File: src/rtl/bandai2003_pkg.sv
// Shared definitions for the Bandai 2003 cartridge mapper unlock sequence:
// unlock address constants, frame geometry, default key, host FSM states
// and the frame validity rule.
package bandai2003_pkg;

  // Unlock address sequence driven by the console, and the lock-released marker
  localparam logic [7:0] ADDR_UNLOCK_ACK    = 8'h5A;
  localparam logic [7:0] ADDR_UNLOCK_NAK    = 8'hA5;
  localparam logic [7:0] ADDR_LOCK_RELEASED = 8'hFF;

  // Serial frame returned by the cartridge: start bit, 16-bit payload, stop bit
  localparam int          FRAME_LEN   = 18;
  localparam logic [15:0] DEFAULT_KEY = 16'h28A0;

  // Host sequencer states
  typedef enum logic [2:0] {
    ST_IDLE  = 3'd0,
    ST_CRST  = 3'd1,
    ST_CREL  = 3'd2,
    ST_ACK   = 3'd3,
    ST_NAK   = 3'd4,
    ST_RECV  = 3'd5,
    ST_CHECK = 3'd6
  } auth_state_e;

  // A frame is valid when both framing bits are low and the payload matches the key
  function automatic logic frame_ok(input logic [FRAME_LEN-1:0] frame,
                                    input logic [15:0]          key);
    return (frame[0] == 1'b0) &&
           (frame[FRAME_LEN-1] == 1'b0) &&
           (frame[FRAME_LEN-2:1] == key);
  endfunction

endpackage

File: src/rtl/cart_so_deser.sv
// LSB-first deserialiser for the cartridge serial output. While enabled it
// shifts one bit per cycle into the top of an 18-bit register, so the first
// bit received ends up in bit 0. frame_full marks that the last enabled
// cycle completed a whole frame.
module cart_so_deser
  import bandai2003_pkg::*;
(
  input  logic                 CLK,
  input  logic                 RSTn,
  input  logic                 en_i,
  input  logic                 so_i,
  output logic [FRAME_LEN-1:0] frame_o,
  output logic                 frame_full_o
);

  localparam logic [4:0] LAST_BIT = 5'(FRAME_LEN - 1);

  logic [4:0]           bit_cnt_q, bit_cnt_d;
  logic [FRAME_LEN-1:0] shreg_q, shreg_d;
  logic                 full_q, full_d;

  // Shift/count next-state: hold when disabled, shift and count when enabled
  always_comb begin
    bit_cnt_d = bit_cnt_q;
    shreg_d   = shreg_q;
    full_d    = full_q;
    if (en_i) begin
      shreg_d = {so_i, shreg_q[FRAME_LEN-1:1]};
      if (bit_cnt_q == LAST_BIT) begin
        bit_cnt_d = 5'd0;
        full_d    = 1'b1;
      end else begin
        bit_cnt_d = bit_cnt_q + 5'd1;
        full_d    = 1'b0;
      end
    end else begin
      full_d = full_q;
    end
  end

  // Deserialiser state registers; an idle bus reads as all ones
  always_ff @(posedge CLK or negedge RSTn) begin
    if (!RSTn) begin
      bit_cnt_q <= 5'd0;
      shreg_q   <= {FRAME_LEN{1'b1}};
      full_q    <= 1'b0;
    end else begin
      bit_cnt_q <= bit_cnt_d;
      shreg_q   <= shreg_d;
      full_q    <= full_d;
    end
  end

  assign frame_o      = shreg_q;
  assign frame_full_o = full_q;

endmodule

File: src/rtl/cart_auth_host.sv
// Console-side host for the Bandai 2003 cartridge unlock handshake.
// Resets the cartridge, drives the 0x5A / 0xA5 unlock addresses, receives
// the 18-bit answer frame and records the result in SYSTEM_CTRL1[7].
// Optional feature macro: CART_AUTH_RETRY_EN (retry invalid frames up to
// MAX_TRIES attempts). Without it a run is always a single attempt.
// All outputs are registered; their next values are decoded from the
// FSM's next state so that each output is valid during the state itself.
module cart_auth_host
  import bandai2003_pkg::*;
#(
  parameter int          RST_CYCLES = 4,
  parameter logic [15:0] KEY        = DEFAULT_KEY,
  parameter logic [7:0]  IDLE_ADDR  = 8'h00,
  parameter int          MAX_TRIES  = 3
) (
  input  logic       CLK,
  input  logic       RSTn,
  input  logic       start,
  input  logic       so,
  output logic       cart_rstn,
  output logic [7:0] cart_addr,
  output logic       bus_own,
  output logic       busy,
  output logic       done,
  output logic       pass,
  output logic       fail,
  output logic       unlocked,
  output logic [1:0] tries
);

`ifdef CART_AUTH_RETRY_EN
  localparam logic RETRY_EN = 1'b1;
`else
  localparam logic RETRY_EN = 1'b0;
`endif

  // Phase counter is shared by the cartridge-reset and receive phases
  localparam logic [7:0] RST_LAST  = 8'(RST_CYCLES - 1);
  localparam logic [7:0] RECV_LAST = 8'(FRAME_LEN - 1);
  localparam logic [1:0] TRY_LIMIT = 2'(MAX_TRIES);

  auth_state_e state_q, state_d;
  logic [7:0]  cnt_q, cnt_d;

  logic        cart_rstn_q, cart_rstn_d;
  logic [7:0]  cart_addr_q, cart_addr_d;
  logic        bus_own_q, bus_own_d;
  logic        busy_q, busy_d;
  logic        done_q, done_d;
  logic        pass_q, pass_d;
  logic        fail_q, fail_d;
  logic        unlocked_q, unlocked_d;
  logic [1:0]  tries_q, tries_d;

  logic [FRAME_LEN-1:0] frame_s;
  logic                 frame_full_s;
  logic                 frame_valid_s;
  logic                 retry_s;
  logic                 recv_en_s;

  assign recv_en_s = (state_q == ST_RECV);

  cart_so_deser u_deser (
    .CLK          (CLK),
    .RSTn         (RSTn),
    .en_i         (recv_en_s),
    .so_i         (so),
    .frame_o      (frame_s),
    .frame_full_o (frame_full_s)
  );

  assign frame_valid_s = frame_full_s && frame_ok(frame_s, KEY);
  assign retry_s       = RETRY_EN && (tries_q < TRY_LIMIT);

  // Sequencer next state, phase counter and result bookkeeping
  always_comb begin
    state_d    = state_q;
    cnt_d      = cnt_q;
    done_d     = 1'b0;
    pass_d     = pass_q;
    fail_d     = fail_q;
    unlocked_d = unlocked_q;
    tries_d    = tries_q;
    case (state_q)
      ST_IDLE: begin
        if (start) begin
          // Resetting the cartridge re-locks it, so the old result goes away
          state_d    = ST_CRST;
          cnt_d      = 8'd0;
          pass_d     = 1'b0;
          fail_d     = 1'b0;
          unlocked_d = 1'b0;
          tries_d    = 2'd1;
        end else begin
          state_d = ST_IDLE;
        end
      end
      ST_CRST: begin
        if (cnt_q == RST_LAST) begin
          state_d = ST_CREL;
          cnt_d   = 8'd0;
        end else begin
          cnt_d = cnt_q + 8'd1;
        end
      end
      ST_CREL: state_d = ST_ACK;
      ST_ACK:  state_d = ST_NAK;
      ST_NAK: begin
        state_d = ST_RECV;
        cnt_d   = 8'd0;
      end
      ST_RECV: begin
        if (cnt_q == RECV_LAST) begin
          state_d = ST_CHECK;
          cnt_d   = 8'd0;
        end else begin
          cnt_d = cnt_q + 8'd1;
        end
      end
      ST_CHECK: begin
        if (frame_valid_s) begin
          state_d    = ST_IDLE;
          pass_d     = 1'b1;
          unlocked_d = 1'b1;
          done_d     = 1'b1;
        end else if (retry_s) begin
          state_d = ST_CRST;
          cnt_d   = 8'd0;
          tries_d = tries_q + 2'd1;
        end else begin
          state_d = ST_IDLE;
          fail_d  = 1'b1;
          done_d  = 1'b1;
        end
      end
      default: begin
        state_d = ST_IDLE;
        cnt_d   = 8'd0;
      end
    endcase
  end

  // Bus-facing outputs decoded from the state being entered
  always_comb begin
    cart_rstn_d = (state_d != ST_CRST);
    bus_own_d   = (state_d != ST_IDLE);
    busy_d      = (state_d != ST_IDLE);
    case (state_d)
      ST_ACK:  cart_addr_d = ADDR_UNLOCK_ACK;
      ST_NAK:  cart_addr_d = ADDR_UNLOCK_NAK;
      default: cart_addr_d = IDLE_ADDR;
    endcase
  end

  // State, counter and output registers; reset holds the cartridge in reset
  always_ff @(posedge CLK or negedge RSTn) begin
    if (!RSTn) begin
      state_q     <= ST_IDLE;
      cnt_q       <= 8'd0;
      cart_rstn_q <= 1'b0;
      cart_addr_q <= IDLE_ADDR;
      bus_own_q   <= 1'b0;
      busy_q      <= 1'b0;
      done_q      <= 1'b0;
      pass_q      <= 1'b0;
      fail_q      <= 1'b0;
      unlocked_q  <= 1'b0;
      tries_q     <= 2'd0;
    end else begin
      state_q     <= state_d;
      cnt_q       <= cnt_d;
      cart_rstn_q <= cart_rstn_d;
      cart_addr_q <= cart_addr_d;
      bus_own_q   <= bus_own_d;
      busy_q      <= busy_d;
      done_q      <= done_d;
      pass_q      <= pass_d;
      fail_q      <= fail_d;
      unlocked_q  <= unlocked_d;
      tries_q     <= tries_d;
    end
  end

  assign cart_rstn = cart_rstn_q;
  assign cart_addr = cart_addr_q;
  assign bus_own   = bus_own_q;
  assign busy      = busy_q;
  assign done      = done_q;
  assign pass      = pass_q;
  assign fail      = fail_q;
  assign unlocked  = unlocked_q;
  assign tries     = tries_q;

endmodule

File: config.mk
export PLATFORM = asap7
export DESIGN_NAME = cart_auth_host
export DESIGN_NICKNAME = d
export VERILOG_FILES = /design/src/rtl/bandai2003_pkg.sv /design/src/rtl/cart_so_deser.sv /design/src/rtl/cart_auth_host.sv
export SDC_FILE = /design/constraint.sdc
export NUM_CORES = 1
export LEC_CHECK = 0
export BUFFER_PORTS_ARGS = -buffer_cell BUFx2_ASAP7_75t_R
export CELL_PAD_IN_SITES_DETAIL_PLACEMENT = 0
export CELL_PAD_IN_SITES_GLOBAL_PLACEMENT = 2
export CORE_ASPECT_RATIO = 1.2
export CORE_MARGIN = 0.75
export CORE_UTILIZATION = 44
export CORNER = BC
export DETAILED_ROUTE_END_ITERATION = 10
export GPL_TIMING_DRIVEN = 0
export PLACE_DENSITY_LB_ADDON = 0.1
export SETUP_SLACK_MARGIN = 50.0
export SLEW_MARGIN = 25
export SYNTH_ARGS = -nofsm -noshare
export SYNTH_HDL_FRONTEND = slang
export SYNTH_SLANG_ARGS = --single-unit
File: constraint.sdc
# times in ps, capacitances in fF
create_clock -name CLK -period 445 [get_ports CLK]
set_input_delay 44.5 -clock CLK [delete_from_list [all_inputs] [get_ports CLK]]
set_output_delay 44.5 -clock CLK [all_outputs]
set_load 1 [all_outputs]
==> results of run 1 <==
[layer usage]
metal	vias to the layer above	routed length, µm	global-route usage
M7	-	0	0
M6	0	0	0
M5	0	11	0.0216
M4	14	29	0.0199
M3	68	266	0.144
M2	1138	187	0.134
M1	797	-	-
[sequential cells by signal, indices dropped and copies added, names as in the netlist]
| register | flops |
|---|---|
| fail | 1 |
| state_q | 3 |
| busy | 1 |
| cart_addr | 2 |
| u_deser.frame_full_o | 1 |
| done | 1 |
| u_deser.frame_o | 18 |
| unlocked | 1 |
| cnt_q | 8 |
| u_deser.bit_cnt_q | 5 |
| tries | 1 |
| cart_rstn | 1 |
[cells by family (layout without fill, tap and decap cells)]
group	count (synthesis)	after routing	synth area share
simple gates	62	62	0.187
compound gates	55	55	0.187
buf+inv	47	74	0.0910
flops	43	43	0.517
xor+xnor	3	3	0.0152
other cells	2	44	0.00277
[final timing paths]
| path | end | depth (start not counted) | slack (ps) |
|---|---|---|---|
| worst max-delay path | u_deser.bit_cnt_q[4]$_DFFE_PN0P_ | 6 | 250 |
| worst min-delay path | u_deser.frame_o[17]$_DFFE_PN1P_ | 2 | 15 |
| worst max register to register | u_deser.bit_cnt_q[4]$_DFFE_PN0P_ | 6 | 250 |
| worst min register to register | u_deser.frame_full_o$_DFFE_PN0P_ | 1 | 39 |
| max in group asynchronous | u_deser.frame_o[15]$_DFFE_PN1P_ | 1 | 344 |
| min in group asynchronous | cnt_q[7]$_DFFE_PN0P_ | 1 | 26 |
[through the flow]
step | power [mW] | hold slack (ps) | std cells
finish | 0.648 | 15.1 | 349
floorplan | 0.523 | 18.7 | 254
CTS | 0.651 | 14.0 | 349
detailed placement | 0.568 | 39.3 | 341
global placement | 0.568 | 38.8 | 341
global route | 0.674 | 12.0 | 349
[cell usage after synthesis, types with 2 or more instances]
cell / n
AO21x2: 2
OR4x1: 4
NAND2x1: 13
INVx1: 26
BUFx3: 3
BUFx2: 13
OR2x2: 3
XOR2x2: 2
DFFASRHQNx1: 43
AO21x1: 16
AOI21x1: 14
AND4x1: 8
AND2x2: 11
AND5x1: 3
OR3x1: 7
OAI21x1: 4
AND3x1: 5
BUFx6f: 2
OA21x2: 12
NOR2x1: 3
INVx2: 2
OR5x1: 3
[layout make-up]
type	instances	area, µm²	share of cell area
multi-input cells	120	12.3	0.327
flip-flops and latches	43	16.3	0.434
well taps	68	1.98	0.0528
repair buffers	19	1.39	0.0369
tie cells	44	1.92	0.0513
inverters	28	1.25	0.0334
plain buffers	19	1.62	0.0431
clock buffers	8	0.787	0.0210
[power groups by stage]
stage,Sequential [mW],Clock (mW),Combinational (mW)
after global routing,0.258,0.0899,0.326
after detailed placement,0.258,0,0.311
after global placement,0.258,0,0.309
final,0.253,0.0850,0.310
after CTS,0.253,0.0863,0.311
after floorplan,0.252,0,0.271
[worst reg2reg max path, stage by stage, from the launching register on]
cell and delay, ps:
DFFASRHQNx1 56, INVx2 18, OR3x1 26, BUFx6f 17, OR4x1 35, OA21x2 23, NOR2x2 7
==> results.cfg, run 1 <==
[logic_synthesis]
synth_top_area_share = 0.517
synth_area_leaders = DFFASRHQNx1 (52%), AOI21x1 (5.2%), AO21x1 (4.4%), OA21x2 (3.9%), INVx1 (3.6%)
synthArstFlopShare = 1.00
ys_types = 35
synth-seq-cells = 43
syn_area_um2 = 31.6
yosysTopAreaCell = DFFASRHQNx1
yosysSeqAreaShare = 0.517
synth_warnings = 1
synth_ff_type = DFFASRHQNx1
postSynthAreaPerCell_um2 = 0.149
syn_inst = 212

[critical_path]
cp-start-kind = flip-flop
cp_slowest_cell = DFFASRHQNx1
cp.arrival_ps = 221
crit_buf_inv = 2
crit_fanout = 10
max_stage_delay_ps = 56
crit_path_start = state_q[1]$_DFF_PN0_
r2r_start = state_q[1]$_DFF_PN0_
crit_type = flip-flop to flip-flop
cp-end-kind = flip-flop
critPathTopFamily = simple AND/OR/NAND/NOR gates
cp_cell_sequence = INVx2 > OR3x1 > BUFx6f > OR4x1 > OA21x2 > NOR2x2
required_ps = 472

[cells_and_area]
final_cell_mix = DFFASRHQNx1 (43), TIEHIx1 (43), BUFx2 (38)
post-route-util = 0.530
drive_gt1_frac = 0.288
final_nets = 284
syn_to_final_growth_pct = 19.0
fin_area_um2 = 37.5
num_antenna_cells = 0
fill_cells = 435

[pwr]
power.density_nw_per_um2 = 17300
clockPowerShare = 0.131
p_sw_mw = 0.253
irDropWorstVdd_v = 0.00300
internal_power_mw = 0.395
leakagePower_nw = 17.9
combPwrFrac = 0.478
seqPwrFrac = 0.391
swShare = 0.390

[place]
portBuffers = 19
post-dp-hpwl_um = 353
place_congestion = 0.542
place_area_um2 = 36.8
pre_cts_slack_ps = 256

[routing]
dr.pass1.iters = 2
routed_wl_um = 494
ant_nets = 0
via_per_inst = 5.78
routedWlPerCell_um = 1.42
vias = 2017
drc = 0
drtIter0Drc = 49

[sta]
max_freq_mhz = 5130
layout_setup_ws_ps = 250
hold_viol = 0
rsz0062_at_grt = false
skew_ps = 3.72
relSlewSlack = 0.465
period_needed_ps = 195
timing.final.max_slew_violations = 0
fin_crit_sh = 0.438
worst_pin_slew_ps = 171
fin_setup_tns_ps = 0
setup_viol = 0

[clocking]
path_clk_slew_ps = 28
clock_sinks = 43
cts_resized = 0
post-cts-setup-buffer-count = 0
cts_root_buffer = BUFx2
cts-htree-levels = 2
cts.hold.buffers_added = 0
worstSkewPairLatency_ps = 40
cts_buffers = 5
cts_tree = built
cts.path.max_buffers = 2

[grt]
grt_max_degree = 44
grt_pass1_vias = 1895
grt_pass1_wl_um = 841
grt.total_usage = 0.0659
grt-ovfl-total = 0

[floorplanning]
die_w_um = 9.23
rows = 34
ios = 21
core-area_um2 = 70.9
dieArea_um2 = 99.5
die_h_um = 10.8
floorplan.initialDensity = 0.445

[outcome]
status = finished, final reports clean

[hold_path]
hold_path_startpoint = so
worstHoldPathType = input port to flip-flop

[job]
cap_violations = 0
Note: power is estimated with default switching activity, not from simulation.
==> run 2: changes to the inputs <==
Settings changed: CORE_UTILIZATION 44 to 37.
Clock period 445 ps to 160 ps, I/O delays scaled along.
==> run 2 against run 1 <==
Against the previous run: final cell count increased by 15%; the run now ends with hold timing, setup timing unresolved; utilization increased by 1.8 points; combinational power increased to 4.6 times the previous value; clock skew increased by 0.35 ps; via count increased by 12%; total power increased to 3.7 times the previous value; clock-buffer cell count decreased by 1.
==> results.cfg, run 2 (synthesis results as in run 1) <==
[outcome]
status = finished, violations left
violations = hold timing, setup timing

[grt]
grt_pass1_wl_um = 977
grt.total_usage = 0.0657
grt_pass1_vias = 2134
grt-ovfl-total = 0
grt_max_degree = 44

[critical_path]
rrSetupSlack_ps = -14
r2r-end = busy$_DFF_PN0_
crit_buf_inv = 2
cp-end-kind = flip-flop
cp-start-kind = flip-flop
critPathTopFamily = simple AND/OR/NAND/NOR gates
ff2ff_path_depth = 7
cp_cell_sequence = BUFx3 > BUFx6f > NAND2x2 > OR5x1 > OA21x2 > OAI21x1 > OR3x1
endpoint = busy$_DFF_PN0_
crit_path_start = state_q[1]$_DFF_PN0_
cp_slowest_cell = DFFASRHQNx1
r2r_start = state_q[1]$_DFF_PN0_
cp.arrival_ps = 201
crit_type = flip-flop to flip-flop
crit_fanout = 3
required_ps = 187
max_stage_delay_ps = 51
cp.depth = 7

[cells_and_area]
final_cell_mix = BUFx3 (53), DFFASRHQNx1 (43), TIEHIx1 (43)
largest_reg_flops = 18
syn_to_final_growth_pct = 45.0
fill_cells = 451
drive_gt1_frac = 0.446
final_common_cell = BUFx3
ff_latch_area_um2 = 16.3
fin_area_um2 = 45.8
final_nets = 330
num_antenna_cells = 0
multi_input_area_um2 = 14.0

[sta]
worst_pin_slew_ps = 169
fin_crit_sh = 1.09
period_needed_ps = 174
fin_setup_tns_ps = -213
fin_hold_ws_ps = -1.64
rsz0062_at_grt = true
hold_viol = 5
relSlewSlack = 0.472
layout_setup_ws_ps = -13.9
timing.final.max_slew_violations = 0
skew_ps = 4.07
max_freq_mhz = 5750
setup_viol = 34

[place]
pre_cts_slack_ps = -25.8
portBuffers = 19
place_congestion = 0.554
place_area_um2 = 37.2
post-dp-hpwl_um = 362

[routing]
vias = 2249
drtIter0Drc = 17
routedWlPerCell_um = 1.46
drc = 0
via_per_inst = 5.61
dr.pass1.iters = 6
m2Wirelength_um = 224
ant_nets = 0
wl_m3_um = 309
dr_wl_m4_um = 29
routed_wl_um = 584

[floorplanning]
dieArea_um2 = 115
core-area_um2 = 83.6
ios = 21
die_w_um = 9.93
die_h_um = 11.6
floorplan.initialDensity = 0.377
rows = 37

[clocking]
clock_sinks = 43
cts.path.max_buffers = 2
worstSkewPairLatency_ps = 41
cts-htree-levels = 2
cts_buffers = 5
cts_tree = built
path_clk_slew_ps = 29
cts_root_buffer = BUFx2

[pwr]
clockPowerShare = 0.105
combPwrFrac = 0.596
irDropWorstVdd_v = 0.0105
internal_power_mw = 1.53
swShare = 0.364
p_sw_mw = 0.875
power.total_mw = 2.40
leakagePower_nw = 28.0
power.density_nw_per_um2 = 52500
seqPwrFrac = 0.298

[hold_path]
worstHoldPathType = input port to asynchronous set/reset pin

[job]
cap_violations = 0
## run 2: cell count changes in the layout (fill, tap and decap cells not counted), sizes merged
cell  previous run  this run
INV             28        29
BUF             46        91
## run 2: how the worst min path moves through the flow
stage / start / endpoint / slack [ps] / cells past startpoint
2_1_floorplan: RSTn / u_deser.frame_o[0]$_DFFE_PN1P_ / -10 / 0
3_3_place_gp: so / u_deser.frame_o[17]$_DFFE_PN1P_ / 31 / 2
3_5_place_dp: so / u_deser.frame_o[17]$_DFFE_PN1P_ / 31 / 2
4_1_cts: RSTn / cnt_q[7]$_DFFE_PN0P_ / 4 / 1
5_1_grt: RSTn / cnt_q[7]$_DFFE_PN0P_ / 0.9 / 1
6_report: RSTn / cnt_q[6]$_DFFE_PN0P_ / -2 / 1
## run 2: routing by layer
layer | GRT usage | part of all wire
M2 | 0.135 | 0.38
M3 | 0.145 | 0.53
M4 | 0.0176 | 0.050
M5 | 0.0208 | 0.033
M6 | 0 | 0
M7 | 0 | 0
## run 2: power by group through the flow
stage	logic [mW]	clock network, mW	registers, mW
2_1_floorplan	0.774	0	0.703
3_3_place_gp	0.885	0	0.721
3_5_place_dp	0.886	0	0.719
4_1_cts	1.30	0.259	0.713
5_1_grt	1.49	0.271	0.728
6_report	1.43	0.253	0.717
## run 2: timing repair
| item | 4_1_cts | 5_1_grt |
|---|---|---|
| endpoints found under the setup margin | 59 | 59 |
| setup buffers | 32 | 9 |
| resized for setup | 71 | 16 |
| pin swaps | 24 | 16 |
| hold buffers | 2 | 0 |
| cloned | 2 | 1 |
| hold endpoints to repair | 1 | 0 |
## run 2: through the flow
step	cells	util
floorplan	254	-
global placement	347	0.445
detailed placement	347	0.445
CTS	391	0.526
global route	401	0.547
finish	401	0.547
## run 2: layout make-up
cell class,instances,share of cell area
Buffer,19,0.0500
Clock buffer,7,0.0169
Clock inverter,1,0.00159
Inverter,28,0.0290
Multi-Input combinational cell,120,0.306
Sequential cell,43,0.356
Tap cell,74,0.0472
Tie cell,44,0.0421
Timing Repair Buffer,65,0.151
==> run 3: changes to the inputs <==
Settings changed: BUFFER_PORTS_ARGS -buffer_cell BUFx2_ASAP7_75t_R to not set, CORE_UTILIZATION 37 to 39, DONT_BUFFER_PORTS set to 1.
==> run 3 against run 2 <==
Against the previous run: the flow still finishes with violations (hold timing, setup timing); sequential power fell by 2%; clock-buffer cell count did not move; final area down 3.3%; clock skew increased by 0.088 ps; non-clock buffer count shrank 12; utilization is 1.1 points higher; critical path type unchanged; global-route usage up 0.48 points; total power decreased by 2.8%; critical path depth is 1 lower; final cell count decreased by 3.5%; hold slack worse by 2.7 ps; die area fell by 4.4%.
==> results.cfg, run 3 (synthesis results as in run 1) <==
[sta]
skew_ps = 4.16
timing.final.max_slew_violations = 0
rsz0062_at_grt = true
worst_pin_slew_ps = 168
layout_setup_ws_ps = -17.0
hold_viol = 8
fin_crit_sh = 1.11
max_freq_mhz = 5650
setup_viol = 33
period_needed_ps = 177
fin_hold_ws_ps = -4.34
fin_setup_tns_ps = -254
relSlewSlack = 0.475

[clocking]
cts.path.max_buffers = 2
clock_sinks = 43
cts-htree-levels = 2
cts_tree = built
path_clk_slew_ps = 31
cts_root_buffer = BUFx2
worstSkewPairLatency_ps = 41
cts_buffers = 5

[cells_and_area]
drive_gt1_frac = 0.413
final_nets = 318
post-route-util = 0.558
final_common_cell = BUFx3
num_antenna_cells = 0
final_cell_mix = BUFx3 (44), DFFASRHQNx1 (43), TIEHIx1 (43)
syn_to_final_growth_pct = 40.3
layout.cells.non_filler = 387
multi_input_area_um2 = 13.7
largest_reg_flops = 18
fill_cells = 446
ff_latch_area_um2 = 16.3

[critical_path]
crit_fanout = 3
required_ps = 188
rrSetupSlack_ps = -17
max_stage_delay_ps = 49
cp.arrival_ps = 205
cp-end-kind = flip-flop
cp_cell_sequence = BUFx3 > OR3x1 > BUFx6f > OR4x1 > OA21x2 > NOR2x2
cp_slowest_cell = DFFASRHQNx1
cp-start-kind = flip-flop
crit_type = flip-flop to flip-flop

[pwr]
leakagePower_nw = 26.3
power.density_nw_per_um2 = 52800
p_sw_mw = 0.861
seqPwrFrac = 0.300
swShare = 0.369
internal_power_mw = 1.47
power.total_mw = 2.34
irDropWorstVdd_v = 0.0102
clockPowerShare = 0.101
combPwrFrac = 0.598

[floorplanning]
rows = 36
dieArea_um2 = 110
core-area_um2 = 79.3
floorplan.initialDensity = 0.398
die_w_um = 9.71
die_h_um = 11.4
ios = 21

[job]
cap_violations = 0

[grt]
grt_pass1_vias = 2108
grt_max_degree = 44
grt_pass1_wl_um = 995
grt-ovfl-total = 0
grt.total_usage = 0.0706

[routing]
ant_nets = 0
drc = 0
routedWlPerCell_um = 1.55
via_per_inst = 5.78
drtIter0Drc = 44
vias = 2236
dr.pass1.iters = 4
routed_wl_um = 598

[place]
place_congestion = 0.537
post-dp-hpwl_um = 362
portBuffers = 0
dpl.cell_count = 326

[outcome]
status = finished, violations left
violations = hold timing, setup timing

[hold_path]
worstHoldPathType = input port to asynchronous set/reset pin
## run 3: cell types whose count changed in the layout (fill, tap and decap cells not counted)
cell | previous run | this run
AO22x2 | 1 | 0
INVx4 | 0 | 2
AND2x4 | 10 | 9
BUFx3 | 53 | 44
BUFx4f | 1 | 0
AND2x2 | 1 | 2
BUFx8 | 1 | 0
AO22x1 | 0 | 1
NAND2x1 | 4 | 7
NAND2x2 | 9 | 6
INVx3 | 2 | 0
BUFx6f | 18 | 17
## run 3: per-stage QoR
step,setup WS (ps),instance area (µm²)
after global placement,-26.2,35.8
after global routing,-21.5,44.3
after CTS,-18.0,42.5
after floorplan,-14.9,33.7
final,-17.0,44.3
after detailed placement,-26.1,35.8
## run 3: final timing paths
path                                                 from                          endpoint  depth (start not counted)
hold reg to reg            u_deser.frame_o[0]$_DFFE_PN1P_    u_deser.frame_o[0]$_DFFE_PN1P_                          1
setup reg to reg                     state_q[2]$_DFF_PN0_  u_deser.bit_cnt_q[4]$_DFFE_PN0P_                          6
hold / removal                                       RSTn              cnt_q[1]$_DFFE_PN0P_                          1
min in group CLK                                    start              state_q[0]$_DFF_PN0_                          4
max in group asynchronous                            RSTn   u_deser.frame_o[17]$_DFFE_PN1P_                          1
setup / recovery                     state_q[2]$_DFF_PN0_  u_deser.bit_cnt_q[4]$_DFFE_PN0P_                          6
## run 3: routing by layer
| metal | vias up | track usage | routed length, µm |
|---|---|---|---|
| M7 | - | 0 | 0 |
| M6 | 0 | 0 | 0 |
| M5 | 0 | 0.0184 | 14 |
| M4 | 17 | 0.0195 | 31 |
| M3 | 69 | 0.158 | 330 |
| M2 | 1285 | 0.145 | 222 |
| M1 | 865 | - | - |
## run 3: layout make-up
cell class                 instances  share of cell area
buffer                            19              0.0544
inverter                          28              0.0303
multi-input combinational        120               0.311
tie                               44              0.0435
clock inverter                     1             0.00198
tap                               72              0.0474
sequential                        43               0.368
timing repair buffer              53               0.128
clock buffer                       7              0.0152
## run 3: repair_timing
| item | CTS | global route |
|---|---|---|
| cloned | 3 | 0 |
| gates resized for setup | 48 | 18 |
| setup buffers | 36 | 9 |
| pin swaps | 19 | 16 |
| hold endpoints to repair | 47 | 0 |
| setup endpoints to repair | 57 | 59 |
| hold buffers | 5 | 0 |
## run 3: power groups by stage
stage | clock [mW] | sequential [mW] | combinational [mW]
2_1_floorplan | 0 | 0.703 | 0.774
3_3_place_gp | 0 | 0.721 | 0.841
3_5_place_dp | 0 | 0.720 | 0.842
4_1_cts | 0.241 | 0.701 | 1.26
5_1_grt | 0.251 | 0.713 | 1.46
6_report | 0.237 | 0.702 | 1.40
## run 3: critical path: cells and delay by family, from the launching register on
| kind | cells | cell delay [ps] |
|---|---|---|
| simple gates | 3 | 58 |
| flops | 1 | 49 |
| buf+inv | 2 | 33 |
| compound gates | 1 | 23 |
